This run uses the IHP SG13G2 PDK with a modified .lib file. The gates' delay, capacitance and power values were changed, so the results differ from those of the original IHP SG13G2. The other PDK files (.lef, .gds, wire RC) are unchanged.

$ cat src/rtl/msk_inv_pipe.sv
// Purpose: per-element masked inversion (share 0 XOR public ctrl), carried through a register pipeline.
// Latency: exactly LATENCY enabled clock edges from in/inv_ctrl/in_valid to out/out_valid.
// Backpressure: en=0 freezes every stage; there is no ready handshake and nothing is dropped while stalled.
module msk_inv_pipe #(
   parameter int d       = 2,
   parameter int count   = 1,
   parameter int LATENCY = 1
) (
   input  logic                 clk,
   input  logic                 rst_n,
   input  logic                 en,
   input  logic                 in_valid,
   input  logic [count-1:0]     inv_ctrl,
   input  logic [count*d-1:0]   in,
   output logic [count*d-1:0]   out,
   output logic                 out_valid,
   output logic                 busy
);

   // Stage-0 result: only share 0 of each element sees its control bit.
   logic [count*d-1:0] f;

   // Per-share register chains; index 1 is fed by f, index LATENCY drives out.
   logic [count*d-1:0] s [1:LATENCY];
   logic [LATENCY:1]   v;

   // Affine step: flipping share 0 inverts the unmasked value without touching other shares.
   always_comb begin
      f = in;
      for (int i = 0; i < count; i++) begin
         f[i*d] = in[i*d] ^ inv_ctrl[i];
      end
   end

   // Pipeline advance; reset dominates en and discards everything in flight.
   always_ff @(posedge clk) begin
      if (!rst_n) begin
         for (int k = 1; k <= LATENCY; k++) begin
            s[k] <= '0;
         end
         v <= '0;
      end else if (en) begin
         s[1] <= f;
         v[1] <= in_valid;
         for (int k = 2; k <= LATENCY; k++) begin
            s[k] <= s[k-1];
            v[k] <= v[k-1];
         end
      end
   end

   assign out       = s[LATENCY];
   assign out_valid = v[LATENCY];
   assign busy      = |v;

endmodule

$ cat config.mk
export PLATFORM = ihp-sg13g2
export DESIGN_NAME = msk_inv_pipe
export DESIGN_NICKNAME = d
export VERILOG_FILES = /design/src/rtl/msk_inv_pipe.sv
export SDC_FILE = /design/constraint.sdc
export NUM_CORES = 1
export LEC_CHECK = 0
export CAP_MARGIN = 10
export CORE_AREA = 18 18 81 84
export CTS_CLUSTER_DIAMETER = 60
export DETAILED_ROUTE_END_ITERATION = 10
export DIE_AREA = 0 0 99 102
export DONT_BUFFER_PORTS = 1
export HOLD_SLACK_MARGIN = 0.08
export LIB_FILES = /design/modified/sg13g2_stdcell_typ_1p20V_25C.lib
export PLACE_DENSITY_LB_ADDON = 0.3
export RECOVER_POWER = 100
export SLEW_MARGIN = 20
export SYNTH_ARGS = -nofsm -noshare
export SYNTH_HDL_FRONTEND = slang
export SYNTH_SLANG_ARGS = --single-unit
$ cat constraint.sdc
create_clock -name clk -period 0.8 [get_ports clk]
set_input_delay 0.24 -clock clk [delete_from_list [all_inputs] [get_ports clk]]
set_output_delay 0.24 -clock clk [all_outputs]
set_load 0.02 [all_outputs]
$ cat ihp-sg13g2_excerpts/config.mk
# Some lines of ihp-sg13g2/config.mk
# The design's config.mk overrides what is set with ?=.
export DONT_USE_CELLS += \
sg13g2_lgcp_1 \
sg13g2_sighold \
sg13g2_slgcp_1 \
sg13g2_dfrbp_2
export IO_PLACER_V ?= Metal2
export IO_PLACER_H ?= Metal3
export MIN_ROUTING_LAYER    ?= Metal2
export MAX_ROUTING_LAYER    ?= Metal5
$ cat ihp-sg13g2_excerpts/tech.lef
# Some lines of ihp-sg13g2/lef/sg13g2_tech.lef
LAYER Metal2
  TYPE ROUTING ;
  DIRECTION VERTICAL ;
  PITCH 0.48 ;
  WIDTH 0.20 ;
END Metal2
LAYER Metal3
  TYPE ROUTING ;
  DIRECTION HORIZONTAL ;
  PITCH 0.42 ;
  WIDTH 0.20 ;
END Metal3
LAYER Metal4
  TYPE ROUTING ;
  DIRECTION VERTICAL ;
  PITCH 0.48 ;
  WIDTH 0.20 ;
END Metal4
LAYER Metal5
  TYPE ROUTING ;
  DIRECTION HORIZONTAL ;
  PITCH 0.42 ;
  WIDTH 0.20 ;
END Metal5
# Some lines of ihp-sg13g2/lef/sg13g2_stdcell.lef
SITE CoreSite
  CLASS CORE ;
  SIZE 0.48 BY 3.78 ;
END CoreSite
$ cat ihp-sg13g2_excerpts/setRC.tcl
# Some lines of ihp-sg13g2/setRC.tcl
# Resistance in kohm and capacitance in pF, per um of wire. Final timing uses extracted values instead.
set_layer_rc -layer Metal2 -resistance 2.53519E-03 -capacitance 1.69121E-04
set_layer_rc -layer Metal3 -resistance 1.54329E-03 -capacitance 1.82832E-04
set_layer_rc -layer Metal4 -resistance 6.31424E-04 -capacitance 1.66454E-04
set_layer_rc -layer Metal5 -resistance 6.84051E-04 -capacitance 8.57431E-05
set_wire_rc -signal -resistance 2.07259E-03 -capacitance 1.73072E-04
set_wire_rc -clock -resistance 2.48603E-03 -capacitance 1.44812E-04
$ cat ihp-sg13g2_excerpts/modified/cells.lib
/* Modified .lib (not the original IHP SG13G2 values) */
/* An excerpt, not the whole library; the values are the modified ones that the flow read. Cells:
   for some kinds of gate, the type with the most instances after synthesis of the first run. It
   also covers part of the worst setup path after layout of the first run. Delay tables are given
   for some arcs of that path, cut to the rows and columns near its slews and loads. The other
   tables are samples, cut to their first index points. Other cells, attributes and tables are
   omitted. */
/* /design/modified/sg13g2_stdcell_typ_1p20V_25C.lib (modified) */
library (sg13g2_stdcell_typ_1p20V_25C) {
  delay_model : table_lookup;
  capacitive_load_unit (1,pf);
  leakage_power_unit : "1pW";
  time_unit : "1ns";
  voltage_unit : "1V";
  nom_voltage : 1.2;
  power_lut_template (POWER_7x7ds1) {
    variable_1 : input_transition_time;
    variable_2 : total_output_net_capacitance;
  }
  lu_table_template (TIMING_DELAY_7x7ds1) {
    variable_1 : input_net_transition;
    variable_2 : total_output_net_capacitance;
  }
  power_lut_template (passive_POWER_7x1ds1) {
    variable_1 : input_transition_time;
  }
  cell (sg13g2_a21oi_1) {
    area : 9.072;
    cell_leakage_power : 60.6728;
    pin (Y) {
      direction : "output";
      function : "!((A1*A2)+B1)";
      timing () {
        related_pin : "A1";
        timing_sense : negative_unate;
        timing_type : combinational;
        cell_rise (TIMING_DELAY_7x7ds1) {
          index_1 ("0.0186, 0.0966, 0.174");
          index_2 ("0.001, 0.0234, 0.039");
          values ( \
            "0.0375282, 0.142962, 0.214989", \
            "0.0581182, 0.16893, 0.241295", \
            "0.0693893, 0.190762, 0.264048" \
          );
        }
      }
    }
    pin (A1) {
      direction : "input";
      capacitance : 0.00334545;
      rise_capacitance : 0.00331437;
      fall_capacitance : 0.00337653;
    }
    pin (A2) {
      direction : "input";
      capacitance : 0.00338493;
      rise_capacitance : 0.00343636;
      fall_capacitance : 0.00333351;
    }
    pin (B1) {
      direction : "input";
      capacitance : 0.0031949;
      rise_capacitance : 0.00327317;
      fall_capacitance : 0.00311665;
    }
  }
  cell (sg13g2_and2_1) {
    area : 9.072;
    cell_leakage_power : 110.088;
    pin (X) {
      direction : "output";
      function : "(A*B)";
      timing () {
        related_pin : "A";
        timing_sense : positive_unate;
        timing_type : combinational;
        cell_rise (TIMING_DELAY_7x7ds1) {
          index_1 ("0.0186, 0.0966");
          index_2 ("0.001, 0.0234");
          values ( \
            "0.0835348, 0.170203", \
            "0.124094, 0.211989" \
          );
        }
      }
      internal_power () {
        related_pin : "B";
        rise_power (POWER_7x7ds1) {
          index_1 ("0.0186, 0.0966");
          index_2 ("0.001, 0.0234, 0.039");
          values ( \
            "0.00611864, 0.00643377, 0.00643561", \
            "0.0059256, 0.0062077, 0.00628313" \
          );
        }
      }
    }
    pin (A) {
      direction : "input";
      capacitance : 0.00211032;
      rise_capacitance : 0.00211183;
      fall_capacitance : 0.00210881;
    }
    pin (B) {
      direction : "input";
      capacitance : 0.00210498;
      rise_capacitance : 0.00214928;
      fall_capacitance : 0.00206067;
    }
  }
  cell (sg13g2_buf_1) {
    area : 7.2576;
    cell_leakage_power : 97.079;
    pin (X) {
      direction : "output";
      function : "A";
      timing () {
        related_pin : "A";
        timing_sense : positive_unate;
        timing_type : combinational;
        cell_rise (TIMING_DELAY_7x7ds1) {
          index_1 ("0.0186, 0.0966");
          index_2 ("0.039, 0.0648");
          values ( \
            "0.16048, 0.233127", \
            "0.194804, 0.267337" \
          );
        }
      }
    }
    pin (A) {
      direction : "input";
      capacitance : 0.00172018;
      rise_capacitance : 0.00174247;
      fall_capacitance : 0.00169788;
    }
  }
  cell (sg13g2_dfrbpq_1) {
    area : 48.9888;
    cell_leakage_power : 352.256;
    pin (Q) {
      direction : "output";
      function : "IQ";
      timing () {
        related_pin : "CLK";
        timing_sense : non_unate;
        timing_type : rising_edge;
        cell_rise (TIMING_DELAY_7x7ds1) {
          index_1 ("0.0186, 0.0966");
          index_2 ("0.001, 0.0234");
          values ( \
            "0.162564, 0.230418", \
            "0.201638, 0.27009" \
          );
        }
      }
    }
    pin (CLK) {
      direction : "input";
      capacitance : 0.00288047;
      rise_capacitance : 0.00308812;
      fall_capacitance : 0.0026382;
      internal_power () {
        rise_power (passive_POWER_7x1ds1) {
          index_1 ("0.0186, 0.0966");
          values ( \
            "0.00706995, 0.00682272" \
          );
        }
      }
    }
    pin (D) {
      direction : "input";
      capacitance : 0.0014764;
      rise_capacitance : 0.00146591;
      fall_capacitance : 0.00148691;
    }
    pin (RESET_B) {
      direction : "input";
      capacitance : 0.00529013;
      rise_capacitance : 0.00530045;
      fall_capacitance : 0.00528152;
    }
    ff (IQ,IQN) {
      clear : "RESET_B'";
      clocked_on : "CLK";
      next_state : "D";
    }
  }
  cell (sg13g2_mux2_1) {
    area : 18.144;
    cell_leakage_power : 179.827;
    pin (X) {
      direction : "output";
      function : "(!S*A0)+(S*A1)";
      timing () {
        related_pin : "A0";
        timing_sense : positive_unate;
        timing_type : combinational;
        cell_rise (TIMING_DELAY_7x7ds1) {
          index_1 ("0.0186, 0.0966, 0.174");
          index_2 ("0.001, 0.0234");
          values ( \
            "0.0956479, 0.181146", \
            "0.138643, 0.224544", \
            "0.167901, 0.254883" \
          );
        }
      }
      internal_power () {
        related_pin : "S";
        rise_power (POWER_7x7ds1) {
          index_1 ("0.0186, 0.0966");
          index_2 ("0.001, 0.0234, 0.039");
          values ( \
            "0.0056276, 0.00586357, 0.00588062", \
            "0.00557097, 0.00579497, 0.00583118" \
          );
        }
      }
    }
    pin (A0) {
      direction : "input";
      capacitance : 0.00286397;
      rise_capacitance : 0.0029077;
      fall_capacitance : 0.00282022;
    }
    pin (A1) {
      direction : "input";
      capacitance : 0.00297115;
      rise_capacitance : 0.00301471;
      fall_capacitance : 0.00292759;
    }
    pin (S) {
      direction : "input";
      capacitance : 0.00520182;
      rise_capacitance : 0.00524949;
      fall_capacitance : 0.00515415;
    }
  }
  cell (sg13g2_o21ai_1) {
    area : 9.072;
    cell_leakage_power : 106.378;
    pin (Y) {
      direction : "output";
      function : "!((A1+A2)*B1)";
      timing () {
        related_pin : "A1";
        timing_sense : negative_unate;
        timing_type : combinational;
        cell_rise (TIMING_DELAY_7x7ds1) {
          index_1 ("0.0186, 0.0966");
          index_2 ("0.001, 0.0234, 0.039");
          values ( \
            "0.0608258, 0.203501, 0.301195", \
            "0.086767, 0.232989, 0.330942" \
          );
        }
      }
    }
    pin (A1) {
      direction : "input";
      capacitance : 0.00357384;
      rise_capacitance : 0.00367203;
      fall_capacitance : 0.00347566;
    }
    pin (A2) {
      direction : "input";
      capacitance : 0.00354104;
      rise_capacitance : 0.00373919;
      fall_capacitance : 0.00334288;
    }
    pin (B1) {
      direction : "input";
      capacitance : 0.00340221;
      rise_capacitance : 0.0034976;
      fall_capacitance : 0.00330682;
    }
  }
  cell (sg13g2_tiehi) {
    area : 7.2576;
    cell_leakage_power : 46.4529;
    pin (L_HI) {
      direction : "output";
      function : "1";
    }
  }
  cell (sg13g2_xnor2_1) {
    area : 14.5152;
    cell_leakage_power : 169.447;
    pin (Y) {
      direction : "output";
      function : "!(A^B)";
      timing () {
        related_pin : "A";
        timing_sense : non_unate;
        timing_type : combinational;
        cell_rise (TIMING_DELAY_7x7ds1) {
          index_1 ("0.0186, 0.0966");
          index_2 ("0.001, 0.0234");
          values ( \
            "0.0533082, 0.182687", \
            "0.080299, 0.214211" \
          );
        }
      }
    }
    pin (A) {
      direction : "input";
      capacitance : 0.00404769;
      rise_capacitance : 0.00407159;
      fall_capacitance : 0.00402379;
    }
    pin (B) {
      direction : "input";
      capacitance : 0.00366358;
      rise_capacitance : 0.00367892;
      fall_capacitance : 0.00364825;
    }
  }
}
Results with the modified .lib:
Use of the excerpt's cells after synthesis of the first run:

Cells by type
* dfrbpq_1: count 3, area of all instances 147.0 um^2
* mux2_1: count 2, area of all instances 36.3 um^2
* and2_1: count 2, area of all instances 18.1 um^2
* xnor2_1: count 1, area of all instances 14.5 um^2
* a21oi_1: count 1, area of all instances 9.1 um^2
* o21ai_1: count 1, area of all instances 9.1 um^2
* buf_1: count 1, area of all instances 7.3 um^2
* tiehi: count 1, area of all instances 7.3 um^2
* all cells: count 12, area of all instances 248.6 um^2

Slew, load and delay along the final worst setup path of the first run:

Loads are pin plus wire capacitance. Wire resistance can move a delay away from a plain table lookup.

* path type: flip-flop to output port
* launch clock arrival: 0.1331 ns

Arc by arc
* dfrbpq_1: timing arc CLK->Q, edges rise->rise, input wire delay 0.0000 ns, input slew 0.0290 ns, fanout 2, load 0.0068 pF, cell delay 0.1852 ns
* buf_1: timing arc A->X, edges rise->rise, input wire delay 0.0000 ns, input slew 0.0393 ns, fanout 2, load 0.0431 pF, cell delay 0.1808 ns

* arrival time: 0.4997 ns
* required time: 0.5600 ns
* setup slack: 0.0603 ns

Results with the modified .lib:
==> flow_metrics.py, run 1 <==
metrics = {
    "worst_hold_path": {
        "hp-start": "en",
        "hold_depth": 1,
        "hp-class": "primary input to flip-flop",
        "hold_end": "s[1][0]$_SDFFCE_PN0P_",
    },
    "yosys": {
        "yosys_warnings": 1,
        "postSynthCellCount": 12,
        "synth.distinct_cells": 8,
        "yosys-top-cells-area": "dfrbpq_1 (59%), mux2_1 (15%), and2_1 (7.3%), xnor2_1 (5.8%), a21oi_1 (3.6%)",
        "yosys.area.top_type": "dfrbpq_1",
        "netlist_area_um2": 249,
        "postSynthAreaPerCell_um2": 20.7,
        "yosysSeqAreaShare_pct": 59.1,
        "synth_top_area_share_pct": 59.1,
        "synth_seq_cells": 3,
        "yosys.cell_count.top_type": "dfrbpq_1",
        "synth_top_flop_cell": "dfrbpq_1",
        "synth_common_cells": "dfrbpq_1 (3), and2_1 (2), mux2_1 (2)",
    },
    "clock_network": {
        "clk_pin_slew_ns": 0.03,
        "cts-hold-fix-buffers": 0,
        "cts_tree": "done",
        "cts_resized": 0,
        "h-tree-depth": 1,
        "cts_sinks": 3,
        "clockBufferDepth": 2,
        "cts_setup_buffers": 0,
        "clockRootBuffer": "buf_2",
        "cts_buffers": 3,
        "clock_latency_ns": 0.13,
    },
    "timing": {
        "worst_pin_slew_ns": 0.182,
        "period_minus_slack_ns": 0.740,
        "drv_fanout": 0,
        "drv_slew": 0,
        "fmax_mhz": 1350,
        "finalClockSkew_ns": 0,
        "finalSetupTns_ns": 0,
        "finalCritPeriodShare_pct": 92.5,
        "holdWs_ns": 0.168,
        "finalSetupViolations": 0,
        "max_slew_margin_pct": 92.7,
        "grt_setup_unrepaired": "no",
        "hold_viol": 0,
    },
    "floorplan": {
        "n_tap_cell": 0,
        "rows": 17,
        "io_pins": 11,
        "die_w_um": 99,
        "start_util_pct": 6.20,
        "dieArea_um2": 10100,
        "dieHeight_um": 102,
        "coreArea_um2": 4010,
    },
    "detailed_routing": {
        "drt_pass1_iterations": 2,
        "first_iter_violations": 11,
        "drt-vias-per-instance": 4.89,
        "route.detailed.drc": 0,
        "vias": 93,
        "final_antenna_net_count": 0,
        "wirelength_um": 629,
        "wl_per_cell_um": 33.1,
    },
    "worst_setup_path": {
        "r2r_end": "s[1][1]$_SDFFCE_PN0P_",
        "start_kind": "flip-flop",
        "setup.worst_path.class": "flip-flop to output port",
        "cpLargestDelayFamily": "flip-flops",
        "critPathRequiredTime_ns": 0.56,
        "cp_cell_sequence": "buf_1",
        "cp_max_fo": 2,
        "cpPeakStageDelay_ns": 0.19,
        "slowest_stage": "dfrbpq_1",
        "r2r_cells": 2,
        "path_buf_inv": 1,
        "endpoint_kind": "output port",
        "cp.arrival_ns": 0.50,
        "r2r-start": "s[1][1]$_SDFFCE_PN0P_",
        "rrSetupSlack_ns": 0.26,
    },
    "final_layout": {
        "nets": 27,
        "ff_latch_area_um2": 147,
        "drive_above_1_share_pct": 21.1,
        "multi_input_area_um2": 87.1,
        "areaGrowthSynthToFinish_pct": 25.5,
        "fill_cells": 318,
        "diodes": 0,
    },
    "placement": {
        "place_congestion": 0.471,
        "portBuffers": 0,
    },
    "global_route": {
        "antenna_found_initial": 0,
        "grt_pass1_wl_um": 900,
        "grt_util_all_layers_pct": 1.05,
        "grt_max_degree": 5,
        "grt_pass1_vias": 105,
        "grt_overflow": 0,
    },
    "status": {
        "status": "complete, no violations",
    },
    "power": {
        "p_per_area_nw_per_um2": 947,
        "power.leakage_uw": 0.184,
        "ir_worst_vdd_mv": 3.10,
        "finalPower_uw": 296,
    },
    "run": {
        "maxCapViolations": 0,
    },
}
[how the worst max path moves through the flow]
stage	slack, ns	cells past startpoint	startpoint	endpoint
CTS	0.05	1	busy$_SDFFE_PN0P_	busy
global placement	0.17	2	en	s[1][1]$_SDFFCE_PN0P_
detailed placement	0.16	2	en	s[1][1]$_SDFFCE_PN0P_
global route	0.03	1	busy$_SDFFE_PN0P_	busy
floorplan	0.18	2	en	busy$_SDFFE_PN0P_
finish	0.06	1	busy$_SDFFE_PN0P_	busy
[layout by cell type, fill, tap and decap left out]
master    n
a21oi_1   1
buf_1     2
dfrbpq_1  3
buf_4     1
tiehi     3
buf_2     3
mux2_1    2
and2_1    2
o21ai_1   1
xnor2_1   1
[flip-flops by register name, indices dropped and copies added, names as in the netlist]
name and cells:
s 2, busy 1
[power breakdown]
part / total, uW / switching [uW] / internal [uW]
sequential: 142 / 5.53 / 137
combinational: 19.3 / 11.7 / 7.61
clock: 134 / 46.7 / 87.1
[metrics by stage]
step / instances / setup WS, ns / util [%] / cell area, um2
after floorplan: 14 / 0.180 / - / 263
after global placement: 15 / 0.168 / 6.74 / 270
after detailed placement: 15 / 0.164 / 6.74 / 270
after CTS: 19 / 0.0503 / 7.78 / 312
after global routing: 19 / 0.0295 / 7.78 / 312
final: 19 / 0.0603 / 7.78 / 312
[routing by layer]
metal / up-vias / global-route usage (%) / wire length (um)
Metal3: 0 / 1.97 / 317
Metal4: 0 / 0 / 0
Metal5: - / 0 / 0
Metal2: 42 / 2.26 / 312
Metal1: 51 / - / -
[area by class of cell]
type | count | share of cell area, %
tie | 3 | 6.98
timing repair buffer | 2 | 4.65
clock buffer | 4 | 13.4
sequential | 3 | 47.1
multi-input combinational | 7 | 27.9
[kinds of logic (layout without fill, tap and decap cells)]
family | Yosys count | count (layout) | synth area share, %
other | 1 | 3 | 2.92
AOI/OAI and AO/OA | 2 | 2 | 7.30
muxes | 2 | 2 | 14.6
DFF | 3 | 3 | 59.1
xor gates and xnor gates | 1 | 1 | 5.84
buffers and inverters | 1 | 6 | 2.92
and+or+nand+nor | 2 | 2 | 7.30
Note: power is estimated with default switching activity, not from simulation.
==> run 2, diff against run 1 <==
--- a/config.mk
+++ b/config.mk
@@ -13,9 +13,9 @@
 export DONT_BUFFER_PORTS = 1
 export HOLD_SLACK_MARGIN = 0.08
 export LIB_FILES = /design/modified/sg13g2_stdcell_typ_1p20V_25C.lib
-export PLACE_DENSITY_LB_ADDON = 0.3
 export RECOVER_POWER = 100
 export SLEW_MARGIN = 20
 export SYNTH_ARGS = -nofsm -noshare
 export SYNTH_HDL_FRONTEND = slang
 export SYNTH_SLANG_ARGS = --single-unit
+export TNS_END_PERCENT = 20
Results with the modified .lib:
==> run 2 against run 1 <==
Compared with the run above:
- final cell count unchanged
- fmax rose by 0.41%
- register-to-register slack about the same
- sequential share of layout area stayed put
- first-iteration DRC count down 64%
- global-route usage down 0.063 points
- cell area is the same
==> flow_metrics.py, run 2 (synthesized netlist as in run 1, its figures left out) <==
metrics = {
    "power": {
        "p_per_area_nw_per_um2": 949,
        "ir_worst_vdd_mv": 1.19,
        "power.leakage_uw": 0.184,
        "finalPower_uw": 296,
    },
    "final_layout": {
        "stdcell_count": 19,
        "largest-register": "s",
        "multi_input_area_um2": 87.1,
        "drive_above_1_share_pct": 21.1,
        "fill_cells": 316,
        "ff_latch_area_um2": 147,
        "diodes": 0,
        "nets": 27,
        "fin_area_um2": 312,
        "areaGrowthSynthToFinish_pct": 25.5,
        "mostFrequentLayoutCells": "dfrbpq_1 (3), tiehi (3), buf_2 (3)",
        "largest_reg_flops": 2,
    },
    "timing": {
        "hold_viol": 0,
        "worst_pin_slew_ns": 0.185,
        "finalSetupTns_ns": 0,
        "grt_setup_unrepaired": "no",
        "finalSetupViolations": 0,
        "finalClockSkew_ns": 0,
        "drv_slew": 0,
        "max_slew_margin_pct": 92.6,
        "fmax_mhz": 1360,
        "period_minus_slack_ns": 0.737,
        "drv_fanout": 0,
        "finalCritPeriodShare_pct": 92.1,
    },
    "floorplan": {
        "rows": 17,
        "dieArea_um2": 10100,
        "n_tap_cell": 0,
        "start_util_pct": 6.20,
        "io_pins": 11,
        "coreArea_um2": 4010,
        "dieHeight_um": 102,
        "die_w_um": 99,
    },
    "placement": {
        "place_congestion": 0.487,
        "portBuffers": 0,
        "dp_cells": 15,
        "dpl_cell_area_um2": 270,
    },
    "detailed_routing": {
        "dr_wl_metal3_um": 374,
        "route.detailed.drc": 0,
        "wl_per_cell_um": 32.0,
        "final_antenna_net_count": 0,
        "wirelength_um": 608,
        "drt-vias-per-instance": 4.89,
        "vias": 93,
        "wl_metal2_um": 233,
        "drt_pass1_iterations": 2,
        "wl_metal4_um": 0,
        "first_iter_violations": 4,
    },
    "clock_network": {
        "cts_setup_buffers": 0,
        "cts_resized": 0,
        "h-tree-depth": 1,
        "clockRootBuffer": "buf_2",
        "cts_buffers": 3,
        "cts-hold-fix-buffers": 0,
        "clock_latency_ns": 0.13,
        "cts_tree": "done",
        "clockBufferDepth": 2,
        "cts_sinks": 3,
        "clk_pin_slew_ns": 0.03,
    },
    "worst_setup_path": {
        "crit_path_end": "out_valid",
        "cpLargestDelayFamily": "flip-flops",
        "start_kind": "flip-flop",
        "critPathRequiredTime_ns": 0.56,
        "r2r_cells": 2,
        "endpoint_kind": "output port",
        "crit_start": "busy$_SDFFE_PN0P_",
        "path_buf_inv": 1,
        "rrSetupSlack_ns": 0.27,
        "cp.arrival_ns": 0.50,
        "cpPeakStageDelay_ns": 0.18,
        "cp_max_fo": 2,
        "setup.worst_path.class": "flip-flop to output port",
        "r2r-start": "s[1][1]$_SDFFCE_PN0P_",
        "r2r_end": "s[1][1]$_SDFFCE_PN0P_",
        "slowest_stage": "dfrbpq_1",
        "critical_path_depth": 1,
        "cp_cell_sequence": "buf_1",
    },
    "run": {
        "maxCapViolations": 0,
    },
    "global_route": {
        "grt_max_degree": 5,
        "grt_util_all_layers_pct": 0.991,
        "grt_pass1_vias": 107,
        "antenna_found_initial": 0,
        "grt_pass1_wl_um": 820,
        "grt_overflow": 0,
    },
    "status": {
        "status": "complete, no violations",
    },
    "worst_hold_path": {
        "hp-class": "primary input to flip-flop",
    },
}
-- run 2: cell counts in the layout (fill, tap and decap cells not counted) --
Identical to the previous run, type by type.
-- run 2: stage by stage --
step	hold slack (ns)	setup WS, ns	utilization (%)
after global placement	0.309	0.168	6.74
after CTS	0.164	0.0461	7.78
after detailed placement	0.311	0.161	6.74
after floorplan	0.305	0.180	-
after global routing	0.166	0.0177	7.78
final	0.168	0.0633	7.78
-- run 2: worst min-delay path by stage --
stage	from	end	slack, ns	depth (start not counted)
after floorplan	en	s[1][0]$_SDFFCE_PN0P_	0.30	1
after global placement	en	s[1][0]$_SDFFCE_PN0P_	0.31	1
after detailed placement	en	s[1][0]$_SDFFCE_PN0P_	0.31	1
after CTS	en	s[1][0]$_SDFFCE_PN0P_	0.16	1
after global routing	en	s[1][0]$_SDFFCE_PN0P_	0.17	1
final	en	s[1][0]$_SDFFCE_PN0P_	0.17	1
-- run 2: area by class of cell --
| cell class | instances | area share, % |
|---|---|---|
| multi-input cells | 7 | 27.9 |
| clock buffers | 4 | 13.4 |
| flip-flops and latches | 3 | 47.1 |
| repair buffers | 2 | 4.65 |
| tie cells | 3 | 6.98 |
-- run 2: power by group --
group          switching [uW]  total (uW)  internal, uW
clock network            47.6         135          87.1
logic                    11.5        19.2          7.61
registers                5.21         142           137
total                    64.4         296           232
-- run 2: worst register-to-register path, stage delays in order, from the launching register on --
cell and delay (ns):
dfrbpq_1 0.18, mux2_1 0.14, and2_1 0.10
-- run 2: per-layer routing --
layer	up-vias	share of wire, %	track usage [%]
Metal3	0	62	2.19
Metal5	-	0	0
Metal1	51	-	-
Metal2	42	38	1.69
Metal4	0	0	0
